===== src/rtl/pipeline_hazard_ctrl_pkg.sv =====
// Shared types and hold encodings for the pipeline hold/flush controller.
// Hold encodings are cumulative: a stage only holds when every younger stage also holds.
package pipeline_ctrl_pkg;

  typedef enum logic {
    RUN      = 1'b0,
    MEM_WAIT = 1'b1
  } state_t;

  localparam int HOLD_IF  = 0;
  localparam int HOLD_ID  = 1;
  localparam int HOLD_MEM = 2;

  localparam logic [2:0] HOLD_NONE  = 3'b000;
  localparam logic [2:0] HOLD_FRONT = 3'b001;
  localparam logic [2:0] HOLD_EX    = 3'b011;
  localparam logic [2:0] HOLD_ALL   = 3'b111;

endpackage


===== src/rtl/pipeline_hazard_ctrl_if.sv =====
// Hazard-controller signal bundle; slave = controller side, master = pipeline side.
// With HAZARD_STALL_CNT_EN defined the bundle also carries stall_cycles_o.
interface pipeline_hazard_ctrl_if;

  logic       mem_req_i;
  logic       mem_ack_i;
  logic       ex_busy_i;
  logic       ex_mem_read_i;
  logic [4:0] ex_rd_i;
  logic [4:0] id_rs1_i;
  logic [4:0] id_rs2_i;
  logic       id_use_rs1_i;
  logic       id_use_rs2_i;
  logic       branch_taken_i;
  logic [2:0] flag_hold;
  logic       flush_ifid_o;
  logic       flush_idex_o;
  logic       bus_req_o;
  logic       bus_err_o;
`ifdef HAZARD_STALL_CNT_EN
  logic [31:0] stall_cycles_o;
`endif

  modport slave (
    input  mem_req_i, mem_ack_i, ex_busy_i, ex_mem_read_i, ex_rd_i,
           id_rs1_i, id_rs2_i, id_use_rs1_i, id_use_rs2_i, branch_taken_i,
`ifdef HAZARD_STALL_CNT_EN
    output stall_cycles_o,
`endif
    output flag_hold, flush_ifid_o, flush_idex_o, bus_req_o, bus_err_o
  );

  modport master (
    output mem_req_i, mem_ack_i, ex_busy_i, ex_mem_read_i, ex_rd_i,
           id_rs1_i, id_rs2_i, id_use_rs1_i, id_use_rs2_i, branch_taken_i,
`ifdef HAZARD_STALL_CNT_EN
    input  stall_cycles_o,
`endif
    input  flag_hold, flush_ifid_o, flush_idex_o, bus_req_o, bus_err_o
  );

endinterface


===== src/rtl/pipeline_hazard_ctrl_mem_wait_fsm.sv =====
// MEM-stage data-bus request/ack sequencer with wait-state timeout abort.
// Outputs are combinational (zero latency); mem_stall holds the whole pipe while waiting.
module mem_wait_fsm
  import pipeline_ctrl_pkg::*;
#(
  parameter int MEM_TIMEOUT = 15
) (
  input  logic sys_clk,
  input  logic sys_arstn,
  input  logic mem_req_i,
  input  logic mem_ack_i,
  output logic mem_stall,
  output logic bus_req_o,
  output logic bus_err_o
);

  localparam int CNT_W = $clog2(MEM_TIMEOUT + 1);

  state_t           state, state_nxt;
  logic [CNT_W-1:0] cnt, cnt_nxt;
  logic             stall, req, err;

  always_ff @(posedge sys_clk or negedge sys_arstn) begin
    if (!sys_arstn) begin
      state <= RUN;
      cnt   <= '0;
    end else begin
      state <= state_nxt;
      cnt   <= cnt_nxt;
    end
  end

  always_comb begin
    state_nxt = state;
    cnt_nxt   = cnt;
    stall     = 1'b0;
    req       = 1'b0;
    err       = 1'b0;
    unique case (state)
      RUN: begin
        req = mem_req_i;
        if (mem_req_i && !mem_ack_i) begin
          stall     = 1'b1;
          state_nxt = MEM_WAIT;
          cnt_nxt   = CNT_W'(1);
        end
      end
      MEM_WAIT: begin
        req = 1'b1;
        // Ack wins over timeout on the same cycle.
        if (mem_ack_i) begin
          state_nxt = RUN;
          cnt_nxt   = '0;
        end else if (cnt == CNT_W'(MEM_TIMEOUT)) begin
          err       = 1'b1;
          state_nxt = RUN;
          cnt_nxt   = '0;
        end else begin
          stall   = 1'b1;
          cnt_nxt = cnt + CNT_W'(1);
        end
      end
      default: state_nxt = RUN;
    endcase
  end

  // Gate with reset so an in-flight access is dropped immediately, without an error.
  assign mem_stall = sys_arstn & stall;
  assign bus_req_o = sys_arstn & req;
  assign bus_err_o = sys_arstn & err;

endmodule


===== src/rtl/pipeline_hazard_ctrl.sv =====
// Pipeline hold/flush controller: mem stall > EX busy > taken branch > load-use; outputs combinational.
// Optional HAZARD_STALL_CNT_EN adds a saturating count of cycles with any stage held.
module pipeline_hazard_ctrl
  import pipeline_ctrl_pkg::*;
#(
  parameter int MEM_TIMEOUT = 15
) (
  input  logic                  sys_clk,
  input  logic                  sys_arstn,
  pipeline_hazard_ctrl_if.slave hz
);

  logic       mem_stall;
  logic       lu;
  logic [2:0] hold;
  logic       fl_ifid, fl_idex;

  mem_wait_fsm #(
    .MEM_TIMEOUT (MEM_TIMEOUT)
  ) u_mem_wait_fsm (
    .sys_clk   (sys_clk),
    .sys_arstn (sys_arstn),
    .mem_req_i (hz.mem_req_i),
    .mem_ack_i (hz.mem_ack_i),
    .mem_stall (mem_stall),
    .bus_req_o (hz.bus_req_o),
    .bus_err_o (hz.bus_err_o)
  );

  always_comb begin
    lu = hz.ex_mem_read_i && (hz.ex_rd_i != 5'd0) &&
         ((hz.id_use_rs1_i && (hz.id_rs1_i == hz.ex_rd_i)) ||
          (hz.id_use_rs2_i && (hz.id_rs2_i == hz.ex_rd_i)));
  end

  always_comb begin
    hold    = HOLD_NONE;
    fl_ifid = 1'b0;
    fl_idex = 1'b0;
    if (mem_stall) begin
      hold = HOLD_ALL;
    end else if (hz.ex_busy_i) begin
      hold = HOLD_EX;
    end else if (hz.branch_taken_i) begin
      fl_ifid = 1'b1;
      fl_idex = 1'b1;
    end else if (lu) begin
      // Freeze IF/ID and PC, insert one bubble behind the load.
      hold    = HOLD_FRONT;
      fl_idex = 1'b1;
    end
  end

  assign hz.flag_hold    = sys_arstn ? hold : HOLD_NONE;
  assign hz.flush_ifid_o = sys_arstn & fl_ifid;
  assign hz.flush_idex_o = sys_arstn & fl_idex;

`ifdef HAZARD_STALL_CNT_EN
  logic [31:0] stall_cnt;

  always_ff @(posedge sys_clk or negedge sys_arstn) begin
    if (!sys_arstn) begin
      stall_cnt <= '0;
    end else if ((hold != HOLD_NONE) && (stall_cnt != 32'hFFFF_FFFF)) begin
      stall_cnt <= stall_cnt + 32'd1;
    end
  end

  assign hz.stall_cycles_o = stall_cnt;
`endif

endmodule


===== src/flat_wrapper.sv =====
// flat-port wrapper written by rule: the top's interface ports become plain ports
module pipeline_hazard_ctrl_flat import pipeline_ctrl_pkg::*;
#(
  parameter int MEM_TIMEOUT = 15
)
  (sys_clk, sys_arstn, hz_mem_req_i, hz_mem_ack_i, hz_ex_busy_i, hz_ex_mem_read_i, hz_ex_rd_i, hz_id_rs1_i, hz_id_rs2_i, hz_id_use_rs1_i, hz_id_use_rs2_i, hz_branch_taken_i, hz_flag_hold, hz_flush_ifid_o, hz_flush_idex_o, hz_bus_req_o, hz_bus_err_o);
  pipeline_hazard_ctrl_if hz_i ();
  input  logic sys_clk;
  input  logic sys_arstn;
  input wire logic [$bits(hz_i.mem_req_i)-1:0] hz_mem_req_i;
  input wire logic [$bits(hz_i.mem_ack_i)-1:0] hz_mem_ack_i;
  input wire logic [$bits(hz_i.ex_busy_i)-1:0] hz_ex_busy_i;
  input wire logic [$bits(hz_i.ex_mem_read_i)-1:0] hz_ex_mem_read_i;
  input wire logic [$bits(hz_i.ex_rd_i)-1:0] hz_ex_rd_i;
  input wire logic [$bits(hz_i.id_rs1_i)-1:0] hz_id_rs1_i;
  input wire logic [$bits(hz_i.id_rs2_i)-1:0] hz_id_rs2_i;
  input wire logic [$bits(hz_i.id_use_rs1_i)-1:0] hz_id_use_rs1_i;
  input wire logic [$bits(hz_i.id_use_rs2_i)-1:0] hz_id_use_rs2_i;
  input wire logic [$bits(hz_i.branch_taken_i)-1:0] hz_branch_taken_i;
  output wire logic [$bits(hz_i.flag_hold)-1:0] hz_flag_hold;
  output wire logic [$bits(hz_i.flush_ifid_o)-1:0] hz_flush_ifid_o;
  output wire logic [$bits(hz_i.flush_idex_o)-1:0] hz_flush_idex_o;
  output wire logic [$bits(hz_i.bus_req_o)-1:0] hz_bus_req_o;
  output wire logic [$bits(hz_i.bus_err_o)-1:0] hz_bus_err_o;
  assign hz_i.mem_req_i = hz_mem_req_i;
  assign hz_i.mem_ack_i = hz_mem_ack_i;
  assign hz_i.ex_busy_i = hz_ex_busy_i;
  assign hz_i.ex_mem_read_i = hz_ex_mem_read_i;
  assign hz_i.ex_rd_i = hz_ex_rd_i;
  assign hz_i.id_rs1_i = hz_id_rs1_i;
  assign hz_i.id_rs2_i = hz_id_rs2_i;
  assign hz_i.id_use_rs1_i = hz_id_use_rs1_i;
  assign hz_i.id_use_rs2_i = hz_id_use_rs2_i;
  assign hz_i.branch_taken_i = hz_branch_taken_i;
  assign hz_flag_hold = hz_i.flag_hold;
  assign hz_flush_ifid_o = hz_i.flush_ifid_o;
  assign hz_flush_idex_o = hz_i.flush_idex_o;
  assign hz_bus_req_o = hz_i.bus_req_o;
  assign hz_bus_err_o = hz_i.bus_err_o;
  pipeline_hazard_ctrl #(.MEM_TIMEOUT(MEM_TIMEOUT)) u_core (.sys_clk(sys_clk), .sys_arstn(sys_arstn), .hz(hz_i));
endmodule

===== config.mk =====
export PLATFORM = ihp-sg13g2
export DESIGN_NAME = pipeline_hazard_ctrl_flat
export DESIGN_NICKNAME = d
export VERILOG_FILES = /design/src/rtl/pipeline_hazard_ctrl_pkg.sv /design/src/rtl/pipeline_hazard_ctrl_if.sv /design/src/rtl/pipeline_hazard_ctrl_mem_wait_fsm.sv /design/src/rtl/pipeline_hazard_ctrl.sv /design/src/flat_wrapper.sv
export SDC_FILE = /design/constraint.sdc
export NUM_CORES = 1
export LEC_CHECK = 0
export BUFFER_PORTS_ARGS = -buffer_cell sg13g2_buf_2
export CAP_MARGIN = 20
export CELL_PAD_IN_SITES_DETAIL_PLACEMENT = 1
export CELL_PAD_IN_SITES_GLOBAL_PLACEMENT = 1
export CORE_AREA = 18 18 81 84
export CTS_BUF_LIST = sg13g2_buf_2 sg13g2_buf_4 sg13g2_buf_8
export DETAILED_ROUTE_END_ITERATION = 16
export DIE_AREA = 0 0 99 102
export MAX_ROUTING_LAYER = Metal4
export PLACE_DENSITY_LB_ADDON = 0.1
export REMOVE_ABC_BUFFERS = 1
export SETUP_SLACK_MARGIN = 0.3
export SYNTH_ARGS = -nofsm -noshare
export SYNTH_HDL_FRONTEND = slang
export SYNTH_SLANG_ARGS = --single-unit

===== constraint.sdc =====
create_clock -name sys_clk -period 0.84 [get_ports sys_clk]
set_input_delay 0.084 -clock sys_clk [delete_from_list [all_inputs] [get_ports sys_clk]]
set_output_delay 0.084 -clock sys_clk [all_outputs]
set_load 0.03 [all_outputs]

**Word-level counts from Yosys, hierarchy flattened**

Cells that the tools add are included.

- Input port bits: 24
- Output and inout port bits: 7
- Word-level logic and storage cells: 45
- Flip-flop bits (word level): 5

- Mux-type cells: 24
- Eq/ne operators: 4
- Bitwise gates (word level): 6
- Reductions and logical operators: 8
- Add/subtract/negate cells: 1

Operator list:

| cell | count |
|---|---|
| two-way mux 1 bit | 14 |
| two-way mux 3 bit | 4 |
| two-way mux 4 bit | 3 |
| equality test 5 bit | 2 |
| case mux 4 bit (2 select lines) | 1 |
| bitwise AND 1 bit | 5 |
| logical AND 1 bit | 5 |
| nonzero test 5 bit | 1 |
| adder 4 x 1 -> 4 bit, second input constant | 1 |
| equality test 4 bit, second input constant | 1 |
| case mux 1 bit (2 select lines) | 2 |
| inequality test 2 bit, second input constant | 1 |
| logical NOT 1 bit | 1 |
| logical OR 1 bit | 1 |
| NOT 1 bit | 1 |

**Logic depth before layout (Yosys ltp)**

Gate-level depths: netlist of the first run.

- Depth after elaboration: 9
- Gate-level depth with buffers: 4
- Depth with buffers taken out: 4

**By module**

From an unflattened synthesis of the first run, not the netlist that was laid out.

- Cells, all modules: 58
- Area, all modules: 811.0 um^2

Modules (own cells, without submodules):

| module | area an instance (um^2) | cells each | seq. area each (um^2) | instances |
|---|---|---|---|---|
| mem_wait_fsm | 471.7 | 29 | 244.9 | 1 |
| pipeline_hazard_ctrl | 339.3 | 29 | 0.0 | 1 |

**Worst setup path before layout of the first run**

OpenSTA, ideal clock, no wires.

- Path kind: flip-flop to output port
- Start: register u_core.u_mem_wait_fsm.cnt[0]
- End: output hz_flush_idex_o
- Buffers on the path: 0
- Stages on the path, launching flop included: 5
- Data required time: 756 ps
- Data arrival time: 870 ps
- Slack: -114 ps
- Cells stage by stage: dfrbpq_1 and3_2 a221oi_1 nand3b_1 o21ai_1

- Cells in the longest elaborated chain, start to end: 7

RTL lines:

| element | RTL line | source |
|---|---|---|
| start, declared | pipeline_hazard_ctrl_mem_wait_fsm.sv:20 | `logic [CNT_W-1:0] cnt, cnt_nxt;` |
| start signal, assigned | pipeline_hazard_ctrl_mem_wait_fsm.sv:29 | `cnt <= cnt_nxt;` |
| equality test 4 bit | pipeline_hazard_ctrl_mem_wait_fsm.sv:54 | `end else if (cnt == CNT_W'(MEM_TIMEOUT)) begin` |
| two-way mux 1 bit | pipeline_hazard_ctrl_mem_wait_fsm.sv:54 |  |
| two-way mux 1 bit | pipeline_hazard_ctrl_mem_wait_fsm.sv:51 | `if (mem_ack_i) begin` |
| case mux 1 bit (2 select lines) | pipeline_hazard_ctrl_mem_wait_fsm.sv:39 | `unique case (state)` |
| named net u_core.u_mem_wait_fsm.stall | pipeline_hazard_ctrl_mem_wait_fsm.sv:21 | `logic stall, req, err;` |
| bitwise AND 1 bit | pipeline_hazard_ctrl_mem_wait_fsm.sv:68 | `assign mem_stall = sys_arstn & stall;` |
| two-way mux 1 bit | pipeline_hazard_ctrl.sv:40 | `if (mem_stall) begin` |
| bitwise AND 1 bit | pipeline_hazard_ctrl.sv:56 | `assign hz.flush_idex_o = sys_arstn & fl_idex;` |
| end, declared | flat_wrapper.sv:22 | `output wire logic [$bits(hz_i.flush_idex_o)-1:0] hz_flush_idex_o;` |

The timed path passes the listed nets, and every way through them passes these cells.

**Worst setup path in the final report of the first run**

Ends and elaborated chain as after synthesis.

==> flow_metrics.tcl, run 1 <==
set metrics [dict create \
    ctsRootBufferMaster "buf_2" \
    wl_metal2_mm 1.356 \
    skew_ns 0.003898 \
    min_path_type "in2reg" \
    syn_area_um2 792.9 \
    cts.sinks 5 \
    core_um2 4010 \
    placed_cells 106 \
    antenna_left 0 \
    metal3_usage 0.05946 \
    maxSlewViolCount 0 \
    dieArea_um2 10100 \
    vdd_drop_max_v 0.002617 \
    relSlewSlack 0.9462 \
    grt_pass1_wl_mm 3.808 \
    synth.top_cell.area_share 0.3089 \
    use_metal4 0 \
    worstRegToRegCells 5 \
    routedWlPerCell_um 21.33 \
    cap_violations 0 \
    yosys.cell_count.top_type "xor2_1" \
    vias 541 \
    setup_violations 6 \
    path_max_fanout 4 \
    min_period_ns 1.089 \
    fin_crit_sh 1.297 \
    grt_pass1_vias 634 \
    crit_arrival_ns 1.01 \
    fin_cells 116 \
    r2r_slack_ns 0.08 \
    cp-endpoint "hz_flush_idex_o" \
    overflow 0 \
    fin_setup_tns_ns -1.258 \
    drtIter0Drc 12 \
    rows 17 \
    tap_cells 0 \
    hold_viol 0 \
    max_freq_mhz 918.2 \
    whs_path_depth 3 \
    n_fill_cell 304 \
    power_uw 782.5 \
    power.density_nw_per_um2 542.5 \
    synthTopCellsByArea "dfrbpq_1, xor2_1, xnor2_1" \
    top_usage_layer "Metal2" \
    synth_flop_cell "dfrbpq_1" \
    p_leak_nw 160.4 \
    seq_area_frac_synth 0.3089 \
    pre_cts_slack_ns -0.07269 \
    postLayoutSetupSlackWorst_ns -0.2491 \
    die_y_um 102 \
    dr_wl_metal4_um 0 \
    path_class "reg2out" \
    reg2reg_from "u_core.u_mem_wait_fsm.cnt[0]$_DFFE_PN0P_" \
    cts_buffer_depth 2 \
    worstMarginPinSlew_ns 0.1349 \
    place_area_um2 1207 \
    first_pass_iters 2 \
    yosys-top-cells-count "xor2_1, inv_1, o21ai_1" \
    rsz0062_at_grt "true" \
    cts_tree "done" \
    synthDistinctLibCells 19 \
    syn_to_final_growth_pct 81.92 \
    track_usage 0.04780 \
    diodes 0 \
    die_x_um 99 \
    yosysWarnings 1 \
    hold_slack_ns 0.1425 \
    utilization 0.3597 \
    cts.htree.levels 1 \
    cts_buffers 3 \
    clk_pin_slew_ns 0.04 \
    initial_core_util 0.1977 \
    dr_wl_metal3_mm 1.117 \
    portBuffers 30 \
    required_ns 0.76 \
    drc 0 \
    dp_hpwl_mm 2.038 \
    syn-instance-count 57 \
    crit_path_start_kind "flop" \
    gp_congestion 0.6470 \
    nets 141 \
    syn_area_per_cell_um2 13.91 \
    reg2reg_to "u_core.u_mem_wait_fsm.cnt[3]$_DFFE_PN0P_" \
    drive_above_1_share 0.4655 \
    use_metal2 0.08087 \
    synth_area_leader_cell "dfrbpq_1" \
    endpoint_kind "primary output" \
    drv_fanout 0 \
    clock_latency_ns 0.15 \
    final_area_um2 1442 \
    via_per_inst 4.664 \
    routed_wl_mm 2.474 \
    status "complete, but fails checks" \
    ys_ff_latch 5 \
    violations "negative setup slack" \
    grt_max_degree 9 \
    antenna_found_initial 0 \
    crit_start "u_core.u_mem_wait_fsm.cnt[0]$_DFFE_PN0P_" \
    hold_buffers 0 \
    io_pins 31 \
]
==> how the worst min path moves through the flow <==
stage                       from                                  endpoint  slack, ns
detailed placement  hz_mem_ack_i  u_core.u_mem_wait_fsm.cnt[0]$_DFFE_PN0P_       0.31
global route        hz_mem_ack_i  u_core.u_mem_wait_fsm.cnt[0]$_DFFE_PN0P_       0.14
global placement    hz_mem_ack_i  u_core.u_mem_wait_fsm.cnt[0]$_DFFE_PN0P_       0.31
CTS                 hz_mem_ack_i  u_core.u_mem_wait_fsm.cnt[0]$_DFFE_PN0P_       0.14
floorplan           hz_mem_ack_i     u_core.u_mem_wait_fsm.state$_DFF_PN0_       0.17
finish              hz_mem_ack_i  u_core.u_mem_wait_fsm.cnt[0]$_DFFE_PN0P_       0.14
==> repair_timing <==
item,4_1_cts,5_1_grt
setup buffers,1,5
resized for setup,10,20
endpoints found under the setup margin,12,12
pin swaps,1,3
==> cells in the final DEF, fill, tap and decap left out, types with 3 or more instances in the layout <==
cell type / count
and2_1: 4
buf_1: 17
buf_2: 33
buf_8: 8
dfrbpq_2: 4
inv_1: 6
nand3_1: 3
nand3b_1: 3
nor4_1: 3
o21ai_1: 6
xnor2_1: 4
xor2_1: 9
==> final cells by class <==
class | count | area, um^2 | area share
repair buffers | 55 | 584.2 | 0.4050
multi-input cells | 45 | 531.6 | 0.3686
flip-flops and latches | 5 | 252.2 | 0.1748
inverters | 7 | 41.73 | 0.02893
clock buffers | 3 | 27.22 | 0.01887
clock inverters | 1 | 5.443 | 0.003774
==> cells by family after synthesis <==
group | synth area share
AOI/OAI and AO/OA | 0.1281
xor gates and xnor gates | 0.2380
buffers and inverters | 0.04806
DFF | 0.3089
and+or+nand+nor | 0.2769
==> registers in the layout, summed over array words and instances (netlist names) <==
name,cells
u_core.u_mem_wait_fsm.cnt,4
u_core.u_mem_wait_fsm.state,1
==> worst max-delay path: stages, from the launching register on <==
cell and delay [ns]:
dfrbpq_2 0.19, and3_2 0.15, a221oi_1 0.07, buf_2 0.10, nand3b_1 0.10, o21ai_1 0.11
buf_2 0.14
==> metal layers <==
metal	vias to the layer above	part of all wire
Metal5	-	0
Metal4	0	0
Metal3	0	0.45
Metal2	226	0.55
Metal1	315	-
==> where the power goes <==
group,switching (mW),internal [mW],total [mW]
clock network,0.0707,0.0738,0.145
logic,0.111,0.162,0.273
registers,0.00789,0.357,0.365
total,0.189,0.593,0.782
Power figures use the tool's default switching activity.
==> run 2, diff against run 1 <==
--- a/config.mk
+++ b/config.mk
@@ -12,4 +12,5 @@
 export CORE_AREA = 18 18 81 84
 export CTS_BUF_LIST = sg13g2_buf_2 sg13g2_buf_4 sg13g2_buf_8
+export CTS_CLUSTER_SIZE = 6
 export DETAILED_ROUTE_END_ITERATION = 16
 export DIE_AREA = 0 0 99 102
==> constraint.sdc (replaced) <==
create_clock -name sys_clk -period 0.84 [get_ports sys_clk]
set_input_delay 0.168 -clock sys_clk [delete_from_list [all_inputs] [get_ports sys_clk]]
set_output_delay 0.168 -clock sys_clk [all_outputs]
set_load 0.03 [all_outputs]
==> run 2 against run 1 <==
Highest routed layer is now Metal4. Critical path depth did not move. Via count up 13%. Largest power group unchanged. Non-clock buffer count is 13 higher. The run still ends with negative setup slack unresolved. Clock-buffer cell count stayed put.
==> flow_metrics.tcl, run 2 (synthesis gave the netlist of run 1 again) <==
set metrics [dict create \
    crit_path_start_kind "flop" \
    postLayoutSetupSlackWorst_ns -0.3445 \
    clock_latency_ns 0.14 \
    endpoint_kind "primary output" \
    reg2reg_from "u_core.u_mem_wait_fsm.cnt[0]$_DFFE_PN0P_" \
    cts_buffers 3 \
    first_pass_iters 3 \
    routed_wl_mm 2.700 \
    tap_cells 0 \
    regMostFlops "u_core.u_mem_wait_fsm.cnt" \
    via_per_inst 4.752 \
    required_ns 0.67 \
    n_fill_cell 323 \
    vdd_drop_max_v 0.001921 \
    track_usage 0.05371 \
    cts_tree "done" \
    routedWlPerCell_um 20.93 \
    cts.sinks 5 \
    multi_input_area_um2 528.0 \
    diodes 0 \
    largest_reg_flops 4 \
    vias 613 \
    initial_core_util 0.1977 \
    min_period_ns 1.184 \
    layout_common_cells "buf_2, buf_1, xor2_1, inv_1, o21ai_1" \
    setup_violations 9 \
    hold_viol 0 \
    path_class "reg2out" \
    whs_path_depth 4 \
    gp_congestion 0.6446 \
    crit_arrival_ns 1.02 \
    io_pins 31 \
    nets 154 \
    worstRegToRegCells 8 \
    drc 0 \
    skew_ns 0.002647 \
    clk_pin_slew_ns 0.03 \
    antenna_found_initial 0 \
    syn_to_final_growth_pct 84.67 \
    final_common_cell "buf_2" \
    die_x_um 99 \
    power.density_nw_per_um2 512.7 \
    p_leak_nw 153.6 \
    ctsRootBufferMaster "buf_2" \
    relSlewSlack 0.9465 \
    overflow 0 \
    seq_area_um2 248.6 \
    cts_buffer_depth 2 \
    rows 17 \
    fin_setup_tns_ns -1.933 \
    dp_hpwl_mm 2.147 \
    fin_crit_sh 1.410 \
    drtIter0Drc 29 \
    path_max_fanout 4 \
    min_path_type "in2reg" \
    grt_pass1_vias 658 \
    antenna_left 0 \
    cts.htree.levels 1 \
    worstMarginPinSlew_ns 0.1342 \
    hold_buffers 0 \
    hold_end "u_core.u_mem_wait_fsm.cnt[0]$_DFFE_PN0P_" \
    die_y_um 102 \
    cap_violations 0 \
    status "complete, but fails checks" \
    grt_max_degree 7 \
    maxSlewViolCount 0 \
    reg.largest.list "u_core.u_mem_wait_fsm.cnt (4), u_core.u_mem_wait_fsm.state (1)" \
    violations "negative setup slack" \
    r2r_slack_ns -0.10 \
    hp-start "hz_mem_ack_i" \
    drv_fanout 0 \
    max_freq_mhz 844.3 \
    hold_slack_ns 0.3069 \
    drive_above_1_share 0.3798 \
    dieArea_um2 10100 \
    core_um2 4010 \
    pre_cts_slack_ns -0.2368 \
    reg2reg_to "u_core.u_mem_wait_fsm.cnt[3]$_DFFE_PN0P_" \
    portBuffers 30 \
    grt_pass1_wl_mm 4.161 \
    rsz0062_at_grt "true" \
]
-- run 2: cell type report --
type / instances / area share
clock inverters: 1 / 0.003717
multi-input cells: 45 / 0.3606
flip-flops and latches: 5 / 0.1698
inverters: 7 / 0.02602
clock buffers: 3 / 0.01859
repair buffers: 68 / 0.4213
-- run 2: repair_timing --
| action | CTS | global route |
|---|---|---|
| pin swaps | 4 | 6 |
| endpoints found under the setup margin | 12 | 12 |
| setup buffers | 9 | 6 |
| resized for setup | 14 | 6 |
-- run 2: worst max path at each step --
stage	to	start	slack, ns
6_report	hz_flush_idex_o	u_core.u_mem_wait_fsm.cnt[0]$_DFFE_PN0P_	-0.34
5_1_grt	hz_flag_hold[0]	u_core.u_mem_wait_fsm.cnt[0]$_DFFE_PN0P_	-0.42
4_1_cts	hz_flush_idex_o	u_core.u_mem_wait_fsm.cnt[0]$_DFFE_PN0P_	-0.34
3_5_place_dp	hz_flag_hold[0]	hz_ex_rd_i[3]	-0.24
3_3_place_gp	hz_flush_idex_o	hz_ex_rd_i[3]	-0.23
2_1_floorplan	hz_flush_idex_o	u_core.u_mem_wait_fsm.cnt[0]$_DFFE_PN0P_	-0.20
-- run 2: power by group --
part           internal [mW]  switching, mW
Combinational          0.136          0.117
Sequential             0.355        0.00751
Clock                 0.0736         0.0616
-- run 2: critical path: stages (launching register included) --
cell and delay [ns]:
dfrbpq_1 0.18, and3_2 0.16, a221oi_1 0.08, buf_2 0.10, nand3b_1 0.10, o21ai_1 0.11, buf_2 0.14
-- run 2: per-layer routing --
metal,GRT usage,up-vias,wire length (um)
Metal5,-,-,0
Metal4,0.003291,0,49
Metal3,0.05909,8,1111
Metal2,0.09732,262,1539
Metal1,-,343,-
-- run 2: stage by stage --
step / util / instances / power [mW] / cell area (um^2)
floorplan: - / 57 / 0.4576 / 792.9
global placement: 0.3081 / 110 / 0.5617 / 1236
detailed placement: 0.3081 / 110 / 0.5642 / 1236
CTS: 0.3507 / 123 / 0.7364 / 1406
global route: 0.3652 / 129 / 0.7908 / 1464
finish: 0.3652 / 129 / 0.7507 / 1464
==> run 3, diff against run 2 <==
SETUP_SLACK_MARGIN = not set   (was 0.3)
==> run 3 against run 2 <==
Final cell count is 10% lower. First-iteration DRC count is 66% lower. Combinational power is 17% lower. Power is 6.0% lower. Flip-flop and latch count stayed put. The run still ends with negative setup slack unresolved. Via count is 12% lower.
==> flow_metrics.tcl, run 3 (synthesis gave the netlist of run 1 again) <==
set metrics [dict create \
    status "complete, but fails checks" \
    violations "negative setup slack" \
    cts_buffer_depth 2 \
    path_max_fanout 4 \
    rsz0062_at_grt "true" \
    largest_reg_flops 4 \
    setup_violations 6 \
    ctsRootBufferMaster "buf_2" \
    multi_input_area_um2 513.5 \
    drv_fanout 0 \
    io_pins 31 \
    cts.sinks 5 \
    clk_pin_slew_ns 0.03 \
    tap_cells 0 \
    routed_wl_mm 2.416 \
    die_x_um 99 \
    min_period_ns 1.165 \
    diodes 0 \
    dieArea_um2 10100 \
    placed_cells 110 \
    hold_viol 0 \
    regMostFlops "u_core.u_mem_wait_fsm.cnt" \
    grt_max_degree 7 \
    drive_above_1_share 0.3448 \
    cp_slowest_cell "dfrbpq_1" \
    maxSlewViolCount 0 \
    cap_violations 0 \
    crit_chain "and3_2 > a221oi_1 > buf_2 > nand3b_1 > o21ai_1 > buf_2" \
    overflow 0 \
    postLayoutSetupSlackWorst_ns -0.3246 \
    final_common_cell "buf_2" \
    gp_congestion 0.6446 \
    cts.htree.levels 1 \
    routedWlPerCell_um 20.83 \
    layout_common_cells "buf_2, buf_1, xor2_1, inv_1, o21ai_1" \
    power.density_nw_per_um2 527.2 \
    skew_ns 0.002856 \
    hp-start "hz_mem_ack_i" \
    antenna_found_initial 0 \
    syn_to_final_growth_pct 68.88 \
    track_usage 0.04996 \
    initial_core_util 0.1977 \
    worst_path_most_repeated_cell "buf_2" \
    vias 539 \
    reg2reg_from "u_core.u_mem_wait_fsm.state$_DFF_PN0_" \
    required_ns 0.67 \
    nets 141 \
    via_per_inst 4.647 \
    core_um2 4010 \
    worstMarginPinSlew_ns 0.1342 \
    die_y_um 102 \
    cpPeakStageDelay_ns 0.19 \
    max_freq_mhz 858.7 \
    vdd_drop_max_v 0.002506 \
    crit_start "u_core.u_mem_wait_fsm.cnt[2]$_DFFE_PN0P_" \
    dp_hpwl_mm 2.147 \
    drc 0 \
    n_fill_cell 327 \
    reg.largest.list "u_core.u_mem_wait_fsm.cnt (4), u_core.u_mem_wait_fsm.state (1)" \
    fin_setup_tns_ns -1.587 \
    min_path_type "in2reg" \
    rows 17 \
    crit_arrival_ns 1.00 \
    r2r_slack_ns 0.05 \
    relSlewSlack 0.9465 \
    drtIter0Drc 10 \
    path_class "reg2out" \
    first_pass_iters 2 \
    antenna_left 0 \
    grt_pass1_wl_mm 3.895 \
    p_leak_nw 160.7 \
    cts_tree "done" \
    fin_cells 116 \
    worstRegToRegCells 5 \
    cts_buffers 3 \
    whs_path_depth 4 \
    crit_path_start_kind "flop" \
    clock_latency_ns 0.14 \
    grt_pass1_vias 632 \
    endpoint_kind "primary output" \
    portBuffers 30 \
    fin_crit_sh 1.386 \
    seq_area_um2 246.8 \
]
run 3: changes by cell type in the layout (fill, tap and decap cells not counted), sizes merged:
cell,delta
buf,-13
run 3: repair_timing:
| item | in CTS | in global routing |
|---|---|---|
| setup buffers | 3 | 3 |
| hold endpoints to repair | 0 | 0 |
| resized for setup | 8 | 2 |
| setup endpoints to repair | 7 | 8 |
| pin swaps | 3 | 3 |
| hold buffers | 0 | 0 |
run 3: final timing paths:
path                                                                 end
min in group asynchronous          u_core.u_mem_wait_fsm.state$_DFF_PN0_
worst min register to register  u_core.u_mem_wait_fsm.cnt[2]$_DFFE_PN0P_
max in group asynchronous       u_core.u_mem_wait_fsm.cnt[1]$_DFFE_PN0P_
worst min-delay path            u_core.u_mem_wait_fsm.cnt[0]$_DFFE_PN0P_
worst max-delay path                                     hz_flush_idex_o
worst max register to register     u_core.u_mem_wait_fsm.state$_DFF_PN0_
run 3: cell type report:
| type | count | share of cell area |
|---|---|---|
| clock buffer | 3 | 0.02033 |
| timing repair buffer | 55 | 0.3794 |
| sequential | 5 | 0.1843 |
| clock inverter | 1 | 0.004065 |
| multi-input combinational | 45 | 0.3835 |
| inverter | 7 | 0.02846 |
run 3: metrics by stage:
step | setup WS (ns) | hold WS (ns) | util | area (um^2) | power, mW
finish | -0.3246 | 0.3038 | 0.3339 | 1339 | 0.7059
global route | -0.4214 | 0.3209 | 0.3339 | 1339 | 0.7508
CTS | -0.3393 | 0.3016 | 0.3312 | 1328 | 0.7154
detailed placement | -0.2368 | 0.3795 | 0.3081 | 1236 | 0.5642
global placement | -0.2349 | 0.3702 | 0.3081 | 1236 | 0.5617
floorplan | -0.1978 | 0.2538 | - | 792.9 | 0.4576
run 3: critical path: cells and delay by family (launching register included):
kind / cells / cell delay, ns
simple gates: 2 / 0.26
buf+inv: 2 / 0.25
flops: 1 / 0.19
compound gates: 2 / 0.17
run 3: per-layer routing:
| metal | up-vias | GRT usage | wire, um |
|---|---|---|---|
| Metal4 | 0 | 0 | 0 |
| Metal2 | 220 | 0.08698 | 1343 |
| Metal5 | - | - | 0 |
| Metal1 | 319 | - | - |
| Metal3 | 0 | 0.06020 | 1073 |
run 3: power by group:
group / internal (mW) / switching, mW / total, mW
clock network: 0.0735 / 0.0597 / 0.133
logic: 0.112 / 0.0995 / 0.211
registers: 0.354 / 0.00692 / 0.361
total: 0.540 / 0.166 / 0.706
